## config.mk

```make
export PLATFORM = asap7
export DESIGN_NAME = alu_rr_scheduler
export DESIGN_NICKNAME = d
export VERILOG_FILES = /design/src/rtl/alu_rr_scheduler.sv
export SDC_FILE = /design/constraint.sdc
export NUM_CORES = 1
export LEC_CHECK = 0
export BUFFER_PORTS_ARGS = -buffer_cell BUFx2_ASAP7_75t_R
export CORE_MARGIN = 1.2
export CORE_UTILIZATION = 34
export CORNER = TC
export CTS_CLUSTER_DIAMETER = 50
export DETAILED_ROUTE_END_ITERATION = 10
export PLACE_DENSITY = 0.72
export SKIP_CTS_REPAIR_TIMING = 1
export SLEW_MARGIN = 20
export SYNTH_ARGS = -nofsm -noshare
export SYNTH_HDL_FRONTEND = slang
export SYNTH_SLANG_ARGS = --single-unit
```

## constraint.sdc

```tcl
# times in ps, capacitances in fF
create_clock -name clk -period 250 [get_ports clk]
set_input_delay 37.5 -clock clk [delete_from_list [all_inputs] [get_ports clk]]
set_output_delay 37.5 -clock clk [all_outputs]
set_load 10 [all_outputs]
```

## src/rtl/alu_rr_scheduler.sv

```systemverilog
// Round-robin front end sharing one external ALU between two requesters.
// Operands are latched on accept, the ALU result is captured one cycle later and returned on a tagged handshake.
module alu_rr_scheduler #(
  parameter int unsigned WIDTH = 16
) (
  input  logic             clk,
  input  logic             rst,
  input  logic             req0_valid,
  output logic             req0_ready,
  input  logic [WIDTH-1:0] req0_a,
  input  logic [WIDTH-1:0] req0_b,
  input  logic [3:0]       req0_select,
  input  logic             req0_mode,
  input  logic             req0_carry,
  input  logic             req1_valid,
  output logic             req1_ready,
  input  logic [WIDTH-1:0] req1_a,
  input  logic [WIDTH-1:0] req1_b,
  input  logic [3:0]       req1_select,
  input  logic             req1_mode,
  input  logic             req1_carry,
  output logic [WIDTH-1:0] alu_in_a,
  output logic [WIDTH-1:0] alu_in_b,
  output logic [3:0]       alu_select,
  output logic             alu_mode,
  output logic             alu_carry_in,
  input  logic [WIDTH-1:0] alu_out,
  input  logic             alu_carry_out,
  input  logic             alu_compare,
  output logic             rsp_valid,
  input  logic             rsp_ready,
  output logic             rsp_id,
  output logic [WIDTH-1:0] rsp_data,
  output logic             rsp_carry,
  output logic             rsp_compare,
  output logic             busy,
  output logic [15:0]      ops_done
);

  typedef enum logic [1:0] {IDLE, EXEC, RESP} state_t;

  state_t state;
  logic   last_grant;
  logic   grant;

  // On a tie the requester that did not win last time goes first.
  always_comb begin
    grant = 1'b0;
    if (req0_valid && req1_valid) grant = ~last_grant;
    else                          grant = req1_valid;
  end

  assign req0_ready = (state == IDLE) && !grant && req0_valid;
  assign req1_ready = (state == IDLE) &&  grant && req1_valid;
  assign busy       = (state != IDLE);

  always_ff @(posedge clk) begin
    if (rst) begin
      state        <= IDLE;
      last_grant   <= 1'b1;
      alu_in_a     <= '0;
      alu_in_b     <= '0;
      alu_select   <= '0;
      alu_mode     <= 1'b0;
      alu_carry_in <= 1'b0;
      rsp_valid    <= 1'b0;
      rsp_id       <= 1'b0;
      rsp_data     <= '0;
      rsp_carry    <= 1'b0;
      rsp_compare  <= 1'b0;
      ops_done     <= '0;
    end else begin
      unique case (state)
        IDLE: begin
          if (req0_valid || req1_valid) begin
            last_grant   <= grant;
            rsp_id       <= grant;
            alu_in_a     <= grant ? req1_a      : req0_a;
            alu_in_b     <= grant ? req1_b      : req0_b;
            alu_select   <= grant ? req1_select : req0_select;
            alu_mode     <= grant ? req1_mode   : req0_mode;
            alu_carry_in <= grant ? req1_carry  : req0_carry;
            state        <= EXEC;
          end
        end
        EXEC: begin
          rsp_data    <= alu_out;
          rsp_carry   <= alu_carry_out;
          rsp_compare <= alu_compare;
          rsp_valid   <= 1'b1;
          state       <= RESP;
        end
        RESP: begin
          if (rsp_valid && rsp_ready) begin
            rsp_valid <= 1'b0;
            ops_done  <= ops_done + 16'd1;
            state     <= IDLE;
          end
        end
        default: state <= IDLE;
      endcase
    end
  end

endmodule

```

==> flow_summary.toml <==
[pwr]
cellPowerDensity_nw_per_um2 = 14100
leakagePower_nw = 69.3
max-vdd-ir-drop_uv = 3980

[critical_path]
crit_type = "flip-flop to output port"
timing.rr.start = "ops_done[0]$_SDFFE_PP0P_"
critPathArrivalTime_ps = 222
cp_slowest_stage_delay_ps = 57
setup.worst_path.end_class = "output port"
rr_endpoint = "ops_done[15]$_SDFFE_PP0P_"
crit_buf_inv = 3
reg2reg_slack_ps = 3
path_cells = "INVx1 > AO21x2 > BUFx3 > NOR2x2 > BUFx6f"
critical_path.startpoint_type = "flip-flop"
worstPathRequired_ps = 213
cp.depth = 5
cp_top_family = "buffers and inverters"
cp_max_fo = 3
crit_slowest_cell = "DFFHQNx1"
rr_worst_depth = 5

[synthesis]
ys_seq_area_frac = 0.388
synth_top_cell_by_area = "DFFHQNx1"
yosys_warnings = 1
synth_flop_cell = "DFFHQNx1"
synth_cells = 475
postSynthAreaPerCell_um2 = 0.122
synth_area_leaders = "DFFHQNx1, OA211x2, AO21x1, INVx1, NAND2x1"
ys_types = 29
syn_nets = 574
ys_ff_latch = 77
async_reset_ff_frac = 0
synth_top_area_frac = 0.388
netlist_area_um2 = 57.9

[timing]
finalMaxSlewViolations = 0
relSlewSlack = 0.702
rsz0062_at_grt = "true"
worst_pin_slew_ps = 95.4
hold_ws_ps = 4.10
period_needed_ps = 260
skew_ps = 3.89
tns_ps = -18.6
timing.final.ws_setup_ps = -9.94
setup_viol = 2
finalHoldViolCount = 0
fin_crit_sh = 1.04
max_freq_ghz = 3.85

[final_layout]
synthToLayoutAreaGrowth_pct = 30.4
multi_input_area_um2 = 28.4
design_area_um2 = 75.5
antennaDiodeCount = 0
regArea_um2 = 22.5
fillers = 857
drive_gt1_frac = 0.550
nNetsFinal = 753

[placed_design]
hpwl_um = 1170
portBuffers = 175
gp_congestion = 0.579
postPlaceCellArea_um2 = 72.4

[floorplanning]
die_y_um = 15.4
rows = 47
die-area_um2 = 239
initial_utilization = 0.352
die_w_um = 15.4
ios = 176
coreArea_um2 = 164

[cts]
clk_pin_slew_ps = 23
cts_tree = "built"
cts.sinks = 77
insertion_delay_ps = 63
cts_root_buf = "BUFx4"
cts-htree-levels = 3
cts_buffers = 9
clockBufferDepth = 2

[grt]
grt_pass1_vias = 4815
grt_pass1_wl_um = 2380
grt_max_degree = 40
track_usage = 0.0759
gr-total-overflow = 0

[job]
max-cap-violations = 0

[min_path]
holdCritPathClass = "primary input to flip-flop"
min-delay-start = "alu_out[3]"
hold_depth = 2
min_to = "rsp_data[3]$_SDFFE_PP0P_"

[route]
avgRoutedWirePerCell_um = 2.05
drt_iter0_markers = 87
dr.pass1.iters = 4
viasPerCell = 6.73
drt-total-wl_um = 1540
ant_nets = 0
num_vias = 5064
drc = 0

[outcome]
violations = "negative setup slack"
status = "finished with violations"
how the worst max path moves through the flow:
| stage | startpoint | to | slack [ps] |
|---|---|---|---|
| 6_report | last_grant$_SDFFE_PP1P_ | req1_ready | -10 |
| 3_5_place_dp | state[1]$_SDFFE_PP0P_ | rsp_data[8]$_SDFFE_PP0P_ | -2 |
| 3_3_place_gp | state[1]$_SDFFE_PP0P_ | rsp_data[3]$_SDFFE_PP0P_ | 2 |
| 4_1_cts | last_grant$_SDFFE_PP1P_ | req0_ready | -34 |
| 2_1_floorplan | rsp_valid$_SDFFE_PP0P_ | ops_done[13]$_SDFFE_PP0P_ | 2 |
| 5_1_grt | last_grant$_SDFFE_PP1P_ | req1_ready | -21 |
per-stage QoR:
stage          cells  utilization  total power [W]  worst slack, ps
2_1_floorplan    475            -         0.000766             1.59
3_3_place_gp     725        0.440         0.000849             1.85
3_5_place_dp     725        0.440         0.000852            -1.70
4_1_cts          740        0.449          0.00106            -34.1
5_1_grt          752        0.459          0.00110            -21.3
6_report         752        0.459          0.00106            -9.94
area by class of cell:
class | instances | share of cell area
clock inverter | 1 | 0.000965
clock buffer | 14 | 0.0187
multi-input combinational | 268 | 0.375
timing repair buffer | 214 | 0.222
inverter | 84 | 0.0492
tap | 94 | 0.0363
sequential | 77 | 0.297
sequential cells by signal, summed over array words and instances, names as in the netlist:
register	cells
alu_in_a	16
alu_in_b	16
last_grant	1
state	2
rsp_data	16
alu_mode	1
ops_done	16
alu_select	4
rsp_id	1
alu_carry_in	1
rsp_carry	1
rsp_compare	1
rsp_valid	1
worst register-to-register path, stage by stage, from the launching register on:
cell and delay (ps):
DFFHQNx1 65, OR3x1 35, OR5x1 56, BUFx3 31, OR4x1 39, AND3x2 19
where the power goes:
group	internal (W)	switching (W)	total, W	leakage [nW]
combinational	0.000152	0.000253	0.000405	50.2
clock	0.0000987	0.000122	0.000220	1.73
sequential	0.000418	0.0000217	0.000439	17.3
layer usage:
metal | vias to the layer above | global-route usage | wire length, µm
M6 | 0 | 0 | 0
M2 | 2611 | 0.153 | 553
M1 | 1996 | - | -
M3 | 340 | 0.148 | 726
M5 | 0 | 0.0446 | 122
M4 | 117 | 0.0255 | 139
M7 | - | 0 | 0
cell families (layout without fill, tap and decap cells):
logic type | Yosys count | in the layout | synth area share
AOI/OAI and AO/OA | 176 | 176 | 0.329
buffers and inverters | 130 | 313 | 0.128
and+or+nand+nor | 90 | 90 | 0.150
DFF | 77 | 77 | 0.388
xor gates and xnor gates | 2 | 2 | 0.00554
cell usage after synthesis, drive strengths merged (3+ instances only):
cell	instances
OA31	3
OR3	7
OR2	5
NAND2	42
OR4	4
AND4	4
AND5	5
OA211	96
NOR3	4
AND2	3
DFFHQN	77
OR5	5
OA21	10
AO21	62
BUF	46
NOR2	5
AND3	6
INV	84
layout by cell type (no fill, tap or decap), types with 7 or more instances in the layout:
cell type  netlist  final
AO21x1          61     59
BUFx2           34    175
BUFx3            8     34
BUFx4            0      9
BUFx6f           3      9
DFFHQNx1        77     76
INVx1           84     82
NAND2x1         41     40
OA211x2         96     96
OA21x2          10     10
OR3x1            7      7
(Power assumes the default switching activity.)
